### src/rtl/ram_block_sequencer.sv
// Sequences RAM_memory block reads and presents each block to the hash core via valid/ready.
// Optional stall counter output enabled by defining RAM_SEQ_STALL_CNT_EN.
module ram_block_sequencer #(
  parameter int unsigned DATA_W = 128,
  parameter int unsigned CNT_W  = 5,
  parameter int unsigned RD_LAT = 1
) (
  input  logic              clk,
  input  logic              reset_L,
  input  logic              start,
  input  logic [CNT_W-1:0]  num_blocks,
  output logic              ram_next,
  input  logic [DATA_W-1:0] ram_data,
  output logic [DATA_W-1:0] blk_data,
  output logic              blk_valid,
  input  logic              blk_ready,
  output logic              blk_last,
  output logic [CNT_W-1:0]  blk_idx,
  output logic              busy,
  output logic              done
`ifdef RAM_SEQ_STALL_CNT_EN
  ,
  output logic [15:0]       stall_cycles
`endif
);

  typedef enum logic [2:0] {
    IDLE    = 3'd0,
    FETCH   = 3'd1,
    WAIT    = 3'd2,
    PRESENT = 3'd3,
    DONE    = 3'd4
  } state_t;

  state_t           state;
  logic [2:0]       lat_cnt;
  logic [CNT_W-1:0] remaining;
  logic             is_last;

  assign is_last  = (blk_idx == remaining - CNT_W'(1));
  assign blk_last = blk_valid && is_last;

  // ram_next, busy and done are registered alongside the state so they change only on state entry
  always_ff @(posedge clk or posedge reset_L) begin
    if (reset_L) begin
      state     <= IDLE;
      lat_cnt   <= '0;
      remaining <= '0;
      ram_next  <= 1'b0;
      blk_data  <= '0;
      blk_valid <= 1'b0;
      blk_idx   <= '0;
      busy      <= 1'b0;
      done      <= 1'b0;
    end else begin
      case (state)
        IDLE: begin
          if (start) begin
            busy <= 1'b1;
            if (num_blocks != '0) begin
              remaining <= num_blocks;
              ram_next  <= 1'b1;
              state     <= FETCH;
            end else begin
              done  <= 1'b1;
              state <= DONE;
            end
          end
        end
        FETCH: begin
          ram_next <= 1'b0;
          lat_cnt  <= 3'(RD_LAT - 1);
          state    <= WAIT;
        end
        WAIT: begin
          if (lat_cnt == '0) begin
            blk_data  <= ram_data;
            blk_valid <= 1'b1;
            state     <= PRESENT;
          end else begin
            lat_cnt <= lat_cnt - 3'd1;
          end
        end
        PRESENT: begin
          if (blk_ready) begin
            blk_valid <= 1'b0;
            blk_idx   <= blk_idx + CNT_W'(1);
            if (is_last) begin
              done  <= 1'b1;
              state <= DONE;
            end else begin
              ram_next <= 1'b1;
              state    <= FETCH;
            end
          end
        end
        DONE: begin
          done    <= 1'b0;
          busy    <= 1'b0;
          blk_idx <= '0;
          state   <= IDLE;
        end
        default: begin
          ram_next  <= 1'b0;
          blk_valid <= 1'b0;
          busy      <= 1'b0;
          done      <= 1'b0;
          state     <= IDLE;
        end
      endcase
    end
  end

`ifdef RAM_SEQ_STALL_CNT_EN
  // Counts backpressure cycles for the current job; value survives DONE until the next start
  always_ff @(posedge clk or posedge reset_L) begin
    if (reset_L) begin
      stall_cycles <= '0;
    end else if (state == IDLE && start) begin
      stall_cycles <= '0;
    end else if (state == PRESENT && blk_valid && !blk_ready && stall_cycles != '1) begin
      stall_cycles <= stall_cycles + 16'd1;
    end
  end
`endif

endmodule

### config.mk
export PLATFORM = ihp-sg13g2
export DESIGN_NAME = ram_block_sequencer
export DESIGN_NICKNAME = d
export VERILOG_FILES = /design/src/rtl/ram_block_sequencer.sv
export SDC_FILE = /design/constraint.sdc
export NUM_CORES = 1
export LEC_CHECK = 0
export BUFFER_PORTS_ARGS = -buffer_cell sg13g2_buf_2
export CORE_MARGIN = 35
export CORE_UTILIZATION = 41
export DETAILED_ROUTE_END_ITERATION = 8
export PLACE_DENSITY = 0.8
export SETUP_SLACK_MARGIN = 0.3
export SYNTH_ARGS = -nofsm -noshare
export SYNTH_HDL_FRONTEND = slang
export SYNTH_SLANG_ARGS = --single-unit
### constraint.sdc
create_clock -name clk -period 2.6 [get_ports clk]
set_input_delay 0 -clock clk [delete_from_list [all_inputs] [get_ports clk]]
set_output_delay 0 -clock clk [all_outputs]
set_load 0.05 [all_outputs]
== Word level (Yosys, flattened, before mapping) ==
Index checks and enable logic that the tools add are counted.

* $add $sub $neg: 3
* Equality and inequality tests: 13
* Multiplexer cells: 25
* Bitwise operators: 4
* Reduce and logical (&&, ||, !) cells: 19

{| class="wikitable"
|+ Operators by type and width
! kind !! count
|-
| 3-bit 2-to-1 mux || 6
|-
| 2-bit != test, second input constant || 8
|-
| 3-bit one-hot mux with 4 select lines || 1
|-
| 1-bit 2-to-1 mux || 11
|-
| 5-bit one-hot mux with 2 select lines || 1
|-
| 5-bit AND reduction || 2
|-
| 1-bit one-hot mux with 3 select lines || 3
|-
| 3-bit AND reduction || 3
|-
| 2-bit AND reduction || 4
|-
| 3-bit by 2-bit equality test with 1-bit output, second input constant || 2
|-
| 3-bit zero test || 2
|-
| 3-bit one-hot mux with 2 select lines || 1
|-
| 3-bit OR reduction || 2
|-
| 5-bit by 1-bit adder with 5-bit output, second input constant || 1
|-
| 5-bit equality test || 1
|-
| 5-bit 2-to-1 mux || 1
|-
| 5-bit nonzero test || 1
|-
| 5-bit by 1-bit subtractor with 5-bit output, second input constant || 1
|-
| 1-bit NOT || 4
|-
| 2-bit nonzero test || 2
|-
| 2-bit OR reduction || 2
|-
| 3-bit by 1-bit equality test with 1-bit output, second input constant || 1
|-
| 3-bit equality test, second input constant || 1
|-
| 3-bit by 1-bit subtractor with 3-bit output, second input constant || 1
|-
| 2 further kinds || 2
|}

* Bits in registers: 148
* Input bits: 137
* Output and inout port bits: 138
* Logic and storage cells: 73

== Logic depth before layout (Yosys ltp) ==
Gate-level depths: netlist of the first run.

* Depth after elaboration: 5
* Mapped depth: 7
* Gate-level depth less buffers: 5

== Least setup slack after synthesis of the first run ==
OpenSTA, ideal clock, no wires.

* Kind: register -> register
* Start point: register blk_idx[4]
* End point: register done
* Library setup time: 0.138 ns
* Arrival time: 1.005 ns
* Data required time: 2.462 ns
* Path slack: 1.457 ns
* Stages on the path, launching flop included: 6
* Path buffers: 0
* Period minus slack after synthesis: 1.143 ns
* Path through: dfrbpq_1 > xnor2_1 > nor2b_1 > a221oi_1 > or3_1 > a221oi_1

* Word-level cells in the longest chain between the ends: 3

{| class="wikitable"
|+ Ends and longest elaborated chain
! what !! line !! source
|-
| start, declared || 18 || <nowiki>output logic [CNT_W-1:0] blk_idx,</nowiki>
|-
| start signal, assigned || 87 || <nowiki>blk_idx <= blk_idx + CNT_W'(1);</nowiki>
|-
| 5-bit equality test || 40 || <nowiki>assign is_last = (blk_idx == remaining - CNT_W'(1));</nowiki>
|-
| 2-bit != test (no line) || - ||
|-
| 5-bit AND reduction (no line) || - ||
|-
| end signal, assigned || 54 || <nowiki>done <= 1'b0;</nowiki>
|-
| end signal, assigned || 65 || <nowiki>done <= 1'b1;</nowiki>
|-
| end signal, assigned || 89 || <nowiki>done <= 1'b1;</nowiki>
|-
| end, declared || 20 || <nowiki>output logic done</nowiki>
|}

Every way passes these cells.
A chain may end at the register's enable or synchronous reset.

== Final worst setup path of the first run ==
* Start point: register lat_cnt[0]
* End point: register blk_data[3]

* Word-level cells in the longest chain between the ends: 2

{| class="wikitable"
|+ Ends and longest elaborated chain
! what !! line !! source
|-
| start, declared || 36 || <nowiki>logic [2:0] lat_cnt;</nowiki>
|-
| start signal, assigned || 72 || <nowiki>lat_cnt <= 3'(RD_LAT - 1);</nowiki>
|-
| start signal, assigned || 81 || <nowiki>lat_cnt <= lat_cnt - 3'd1;</nowiki>
|-
| 3-bit zero test || 76 || <nowiki>if (lat_cnt == '0) begin</nowiki>
|-
| 2-bit AND reduction (no line) || - ||
|-
| end signal, assigned || 77 || <nowiki>blk_data <= ram_data;</nowiki>
|-
| end, declared || 14 || <nowiki>output logic [DATA_W-1:0] blk_data,</nowiki>
|}

Every way passes these cells.

==> results of run 1 <==
-- registers in the layout (all words and copies together), names as in the netlist --
signal     cells
state          3
remaining      5
blk_data     128
lat_cnt        3
ram_next       1
blk_idx        5
done           1
blk_valid      1
busy           1
-- cells in the mapped netlist --
cell type	instances
nor2_1	10
a221oi_1	3
buf_2	3
a21o_1	1
or3_1	2
xnor2_1	5
buf_8	4
dfrbpq_1	148
nand4_1	1
inv_1	7
nor3_2	4
a21oi_1	14
o21ai_1	13
nand2_1	12
nor4_1	2
a22oi_1	2
or4_1	1
or2_1	1
and2_1	5
nor3_1	5
xor2_1	1
buf_1	6
nor2_2	1
nand3b_1	1
inv_2	2
mux2_1	133
nor2b_1	8
buf_16	12
nand2b_1	2
nand3_1	3
-- cell families after synthesis --
family / share of synthesized area [%]
XOR/XNOR: 0.7657
AND/OR/NAND/NOR: 4.738
multiplexers: 21.22
flip-flops: 63.74
buffers and inverters: 6.700
AO/OA/AOI/OAI: 2.839
-- power groups by stage --
stage               clock [mW]  sequential (mW)  combinational, mW
finish                    2.64             5.09               4.60
global route              2.77             5.18               4.83
CTS                       2.64             5.07               4.59
detailed placement           0             5.07               4.46
global placement             0             5.06               4.41
floorplan                    0             6.71               1.75
-- worst paths after layout --
path	from	end	slack, ps	cells past startpoint
worst max-delay path	lat_cnt[0]	blk_data[3]	910	7
worst min-delay path	ram_data[109]	blk_data[109]	180	3
worst max register to register	lat_cnt[0]	blk_data[3]	910	7
worst min register to register	busy	busy	300	2
max in group asynchronous	reset_L	blk_data[26]	1490	6
min in group asynchronous	reset_L	blk_data[58]	280	3
-- routing by layer --
layer	vias up	share of wire, %
Metal5	-	0.047
Metal1	2563	-
Metal3	154	41
Metal2	2448	55
Metal4	6	3.8
-- timing repair --
item / in CTS / in global routing
setup buffers: 0 / 0
endpoints found under the hold margin: 146 / 0
hold buffers: 136 / 0
-- stage by stage --
| stage | power [mW] | cells |
|---|---|---|
| floorplan | 8.456 | 412 |
| global placement | 9.470 | 714 |
| detailed placement | 9.534 | 714 |
| CTS | 12.30 | 911 |
| global route | 12.77 | 911 |
| finish | 12.33 | 911 |
-- area by class of cell --
cell class,count,area [sq um]
repair buffers,463,5113
multi-input cells,230,3362
clock buffers,49,1504
fillers,1154,9645
flip-flops and latches,148,7250
inverters,9,54.43
clock inverters,12,65.32
-- critical path: cells and delay by family, from the launching register on --
| kind | cells | cell delay, ps |
|---|---|---|
| mux | 1 | 220 |
| simple gates | 2 | 390 |
| flops | 1 | 220 |
| buf+inv | 4 | 750 |
==> summary.md, run 1 <==
| Metric | Value |
|---|---|
| Die Y | `between 200 and 250 um` |
| CP Class | `flip-flop to flip-flop` |
| Leakage | `between 700 and 800 nW` |
| Metal2 GRT Util | `about a fifth` |
| Power density over cell area | `around 710 mW/mm^2` |
| Vias per cell | `roughly 5.7` |
| Register area share after synthesis | `between 60% and 70%` |
| Finished Core Util | `between 60% and 70%` |
| Share of post-route cells with drive strength above 1 | `a little under two fifths` |
| CP required | `2840 ps` |
| Final Setup Violations | `0` |
| Final worst slack | `911.4 ps` |
| Total track usage | `under 10%` |
| Net Count, Synth | `roughly 550` |
| Unrepaired setup endpoints after global routing | `no` |
| Critical path, cell by cell | `nor3_2 -> inv_2 -> nor3_2 -> buf_2 -> buf_1 -> buf_1 -> mux2_1` |
| N_taps | `0` |
| Sequential power share | `41.3%` |
| Antenna violations before repair | `0` |
| Fin nets | `a little over 1000` |
| Hold WS | `between 150 and 200 ps` |
| DR iter-0 viols | `around 250` |
| Hold Crit Class | `input pin to flip-flop` |
| Worst slew margin | `approximately 88%` |
| Commonest non-fill, non-tap cells in the layout | `277 x buf_2, 148 x dfrbpq_1, 136 x dlygate4sd3_1` |
| CTS sink count | `148` |
| Clk Latency, worst-skew pair | `approximately 370 ps` |
| Slew Limit Fails | `0` |
| Switching Share | `roughly 33%` |
| CP max stage cell | `buf_1` |
| Critical path fanouts, max | `8` |
| Skew final | `6.788 ps` |
| Synth area leader | `dfrbpq_1` |
| Fmax achieved | `592.2 MHz` |
| CTS root buffer | `buf_8` |
| Synth cell types | `30` |
| YS warnings | `1` |
| Core area | `between 0.02 and 0.03 sq mm` |
| Gate power share | `37.3%` |
| Max-fanout violation count | `1` |
| Min Tclk post-route | `between 1500 and 2000 ps` |
| Final WL | `between 30 and 40 mm` |
| CTS resizes | `0` |
| Clock Power Share | `between 20% and 30%` |
| Status | `complete, but fails checks` |
| Most Used Layer, Global Route | `Metal2` |
| Place WS | `around 930 ps` |
| Failing checks | `max-fanout violations` |
| Detail Route Antenna Nets | `0` |
| First-pass DRT Iterations | `4` |
| VDD IR max | `6.034 mV` |
| Area post-placement | `roughly 0.014 sq mm` |
| Gp weighted congestion | `~0.61` |
| Worst path arrival time | `1930 ps` |
| Mapped Cells | `412` |
| Mapped Area | `0.01137 sq mm` |
| Initial Util | `42.14%` |
| ANT cells | `0` |
| Metal3 Use GR | `between 10% and 20%` |
| Boundary Pins | `roughly 280` |
| Slew at the pin with the worst max-slew slack | `309.0 ps` |
| Setup TNS | `0 ps` |
| CTS Buffer Depth | `3` |
| GRT overflow | `0` |
| Routed wire per std cell | `around 38 um` |
| Internal power | `approximately 8.2 mW` |
| Post-DP HPWL | `24.47 mm` |
| Critical path endpoint category | `flip-flop` |
| Switch Pwr | `4.120 mW` |
| # rows | `43` |
| CP Launch Type | `flip-flop` |
| Clk slew on worst S/H paths | `around 30 ps` |
| Final Hold Vio Count | `0` |
| Commonest non-fill, non-tap cell in the layout | `buf_2` |
| Crit path largest cell delay | `270 ps` |
| Tcrit/Tclk final | `64.94%` |
| IO Port Bufs | `around 270` |
| # Max-Cap Violations | `0` |
| Die area | `0.05596 sq mm` |
| Avg Synthesized Cell Area | `27.61 sq um` |
| CTS Buf Count | `49` |
| Top cells by area, synth | `dfrbpq_1 64%, mux2_1 21%, buf_16 4.8%` |
| Die width | `236.6 um` |
| Yosys reg bits | `148` |
| Metal3 WL | `13.95 mm` |
| CTS tree | `built` |
| Routed wl Metal4 | `roughly 1.3 mm` |
| First-pass GRT wire length | `around 47 mm` |
| DRC errors left | `0` |
| Vias in the first global route | `between 5000 and 6000` |
| CTS H-tree depth | `5` |
| Synth top area share | `approximately 64%` |
| Via count | `5171` |
| Metal2 WL | `19.02 mm` |
| Area Growth Syn to Fin | `52.53%` |
| Largest net degree at the start of global routing | `17` |
| Area of all placed cells without fillers | `0.01735 sq mm` |
| Metal4 global-route usage | `less than 1%` |
No activity file was read; power rests on OpenSTA's default activity.
==> run 2, diff against run 1 <==
--- a/config.mk
+++ b/config.mk
@@ -9,7 +9,7 @@
 export CORE_MARGIN = 35
 export CORE_UTILIZATION = 41
 export DETAILED_ROUTE_END_ITERATION = 8
-export PLACE_DENSITY = 0.8
+export PLACE_DENSITY = 0.78
 export SETUP_SLACK_MARGIN = 0.3
 export SYNTH_ARGS = -nofsm -noshare
 export SYNTH_HDL_FRONTEND = slang
==> constraint.sdc (replaced) <==
create_clock -name clk -period 1.7 [get_ports clk]
set_input_delay 0 -clock clk [delete_from_list [all_inputs] [get_ports clk]]
set_output_delay 0 -clock clk [all_outputs]
set_load 0.05 [all_outputs]
==> run 2 against run 1 <==
Compared with the run above:
- the run still ends with max-fanout violations unresolved
- sequential power increased by 53%
- power increased by 54%
- clock skew about the same
- flip-flop and latch count unchanged
- clock-buffer cell count unchanged
- critical path type is now flip-flop to output pin
- largest cell class unchanged
==> summary.md, run 2 (synthesized netlist as in run 1, its figures left out) <==
| Metric | Value |
|---|---|
| Status | `complete, but fails checks (unchanged)` |
| Failing checks | `max-fanout violations (unchanged)` |
| CP required | `1700 ps (was 2840 ps)` |
| Setup TNS | `0 ps (unchanged)` |
| Total track usage | `8.157% (was 7.878%)` |
| Clk slew on worst S/H paths | `30 ps (about the same)` |
| CP Launch Type | `flip-flop (unchanged)` |
| Final Setup Violations | `0 (unchanged)` |
| Largest net degree at the start of global routing | `17 (unchanged)` |
| CP Class | `flip-flop to output pin (was flip-flop to flip-flop)` |
| DRC errors left | `0 (unchanged)` |
| Fin nets | `1043 (was 1038)` |
| Clk Latency, worst-skew pair | `360 ps (was 370 ps)` |
| First-pass GRT wire length | `48.98 mm (was 46.66 mm)` |
| Post-DP HPWL | `25.76 mm (was 24.47 mm)` |
| Die Y | `236.6 um (unchanged)` |
| Max reg flops | `128 (unchanged)` |
| Layout Cells excl Fill | `916 (was 911)` |
| Share of post-route cells with drive strength above 1 | `37.77% (was 36.77%)` |
| Die width | `236.6 um (unchanged)` |
| Area Growth Syn to Fin | `53.50% (was 52.53%)` |
| Antenna violations before repair | `0 (unchanged)` |
| CTS H-tree depth | `5 (unchanged)` |
| Detail Route Antenna Nets | `0 (unchanged)` |
| Worst slew margin | `88.60% (was 87.68%)` |
| # Max-Cap Violations | `0 (unchanged)` |
| Top reg by flops | `blk_data (unchanged)` |
| Worst path arrival time | `1390 ps (was 1930 ps)` |
| CTS root buffer | `buf_8 (unchanged)` |
| Boundary Pins | `275 (unchanged)` |
| Leakage | `796.1 nW (was 798.6 nW)` |
| Vias in the first global route | `5568 (was 5394)` |
| Critical path fanouts, max | `6 (was 8)` |
| CTS Buffer Depth | `3 (unchanged)` |
| Inst Count DP | `717 (was 714)` |
| Vias per cell | `5.803 (was 5.676)` |
| IO Port Bufs | `274 (unchanged)` |
| # rows | `43 (unchanged)` |
| Tcrit/Tclk final | `between 80% and 90%` |
| Final WL | `35.45 mm (was 34.27 mm)` |
| GRT overflow | `0 (unchanged)` |
| N_taps | `0 (unchanged)` |
| CTS tree | `built (unchanged)` |
| Hold Crit Class | `input pin to asynchronous set/reset pin (was input pin to flip-flop)` |
| Skew final | `6.316 ps (was 6.788 ps)` |
| Fmax achieved | `717.8 MHz` |
| Unrepaired setup endpoints after global routing | `yes (was no)` |
| Critical path endpoint category | `output pin (was flip-flop)` |
| Gp weighted congestion | `0.5837 (was 0.6094)` |
| CTS sink count | `148 (unchanged)` |
| Slew Limit Fails | `0 (unchanged)` |
| DR iter-0 viols | `260 (was 254)` |
| VDD IR max | `13.65 mV (was 6.034 mV)` |
| Top flop regs | `blk_data x128, blk_idx x5, remaining x5 (unchanged)` |
| Routed wire per std cell | `38.70 um (was 37.62 um)` |
| Slew at the pin with the worst max-slew slack | `285.9 ps (was 309.0 ps)` |
| First-pass DRT Iterations | `4 (unchanged)` |
| Commonest non-fill, non-tap cells in the layout | `281 x buf_2, 147 x dfrbpq_1, 135 x dlygate4sd3_1 (was 277 x buf_2, 148 x dfrbpq_1, 136 x dlygate4sd3_1)` |
| Initial Util | `42.14% (unchanged)` |
| Via count | `5316 (was 5171)` |
| Power density over cell area | `1090 mW/mm^2 (was 710.5 mW/mm^2)` |
| Commonest non-fill, non-tap cell in the layout | `buf_2 (unchanged)` |
| CTS Buf Count | `49 (unchanged)` |
| Core area | `0.02699 sq mm (unchanged)` |
| ANT cells | `0 (unchanged)` |
| Final Hold Vio Count | `0 (unchanged)` |
| Die area | `0.05596 sq mm (unchanged)` |
| Min Tclk post-route | `1393 ps` |
| Max-fanout violation count | `1 (unchanged)` |
run 2: cell count changes in the layout (fill, tap and decap cells not counted):
cell           change
buf_8              +3
inv_4              +1
inv_2              -1
buf_2              +4
buf_1              -4
dfrbpq_2           +1
dfrbpq_1           -1
dlygate4sd3_1      -1
buf_4              +3
run 2: worst max-delay path, stage by stage (launching register included):
cell      delay, ps
dfrbpq_1        220
or3_1           170
nor4_1          150
a221oi_1        110
nor3_2          130
and2_1          120
buf_4           130
run 2: layer usage:
layer   vias up  global-route usage [%]  wire length, um
Metal2     2614                   22.24            21220
Metal5        -                       0                0
Metal3      130                   10.96            13100
Metal4        0                  0.7332             1127
Metal1     2572                       -                -
run 2: repair_timing:
action / CTS / global route
endpoints found under the hold margin: 142 / 0
endpoints found under the setup margin: 3 / 40
hold buffers: 135 / 0
pin swaps: 1 / 1
gates cloned: 0 / 0
resized for setup: 2 / 6
setup buffers: 2 / 1
run 2: final cells by class:
cell class                 count  area [sq um]
timing repair buffer         468          5218
fill                        1143          9535
clock buffer                  49          1504
multi-input combinational    230          3362
clock inverter                12         65.32
inverter                       9         58.06
sequential                   148          7252
run 2: where the power goes:
| part | total (mW) | internal, mW | switching, mW |
|---|---|---|---|
| Sequential | 7.81 | 7.10 | 0.713 |
| Combinational | 7.19 | 2.73 | 4.45 |
| Clock | 4.02 | 2.81 | 1.22 |
run 2: per-stage QoR:
stage	util (%)	cell area (sq um)	worst slack (ps)	hold slack [ps]	power, mW
after floorplan	-	11380	556.6	119.6	12.92
after global placement	50.54	13640	367.3	190.3	14.54
after detailed placement	50.54	13640	300.3	189.8	14.72
after CTS	64.60	17440	298.7	59.02	19.02
after global routing	64.68	17460	227.6	79.98	19.72
final	64.68	17460	306.8	81.57	19.03
run 2: path summary, 6_finish.rpt:
path	startpoint	to	slack, ps	cells after the start
setup reg to reg	state[0]	blk_data[73]	380	7
hold / removal	reset_L	blk_data[101]	80	3
max in group asynchronous	reset_L	blk_data[12]	1210	4
min in group clk	ram_data[8]	blk_data[8]	190	3
hold reg to reg	busy	busy	310	2
setup / recovery	remaining[1]	blk_last	310	6
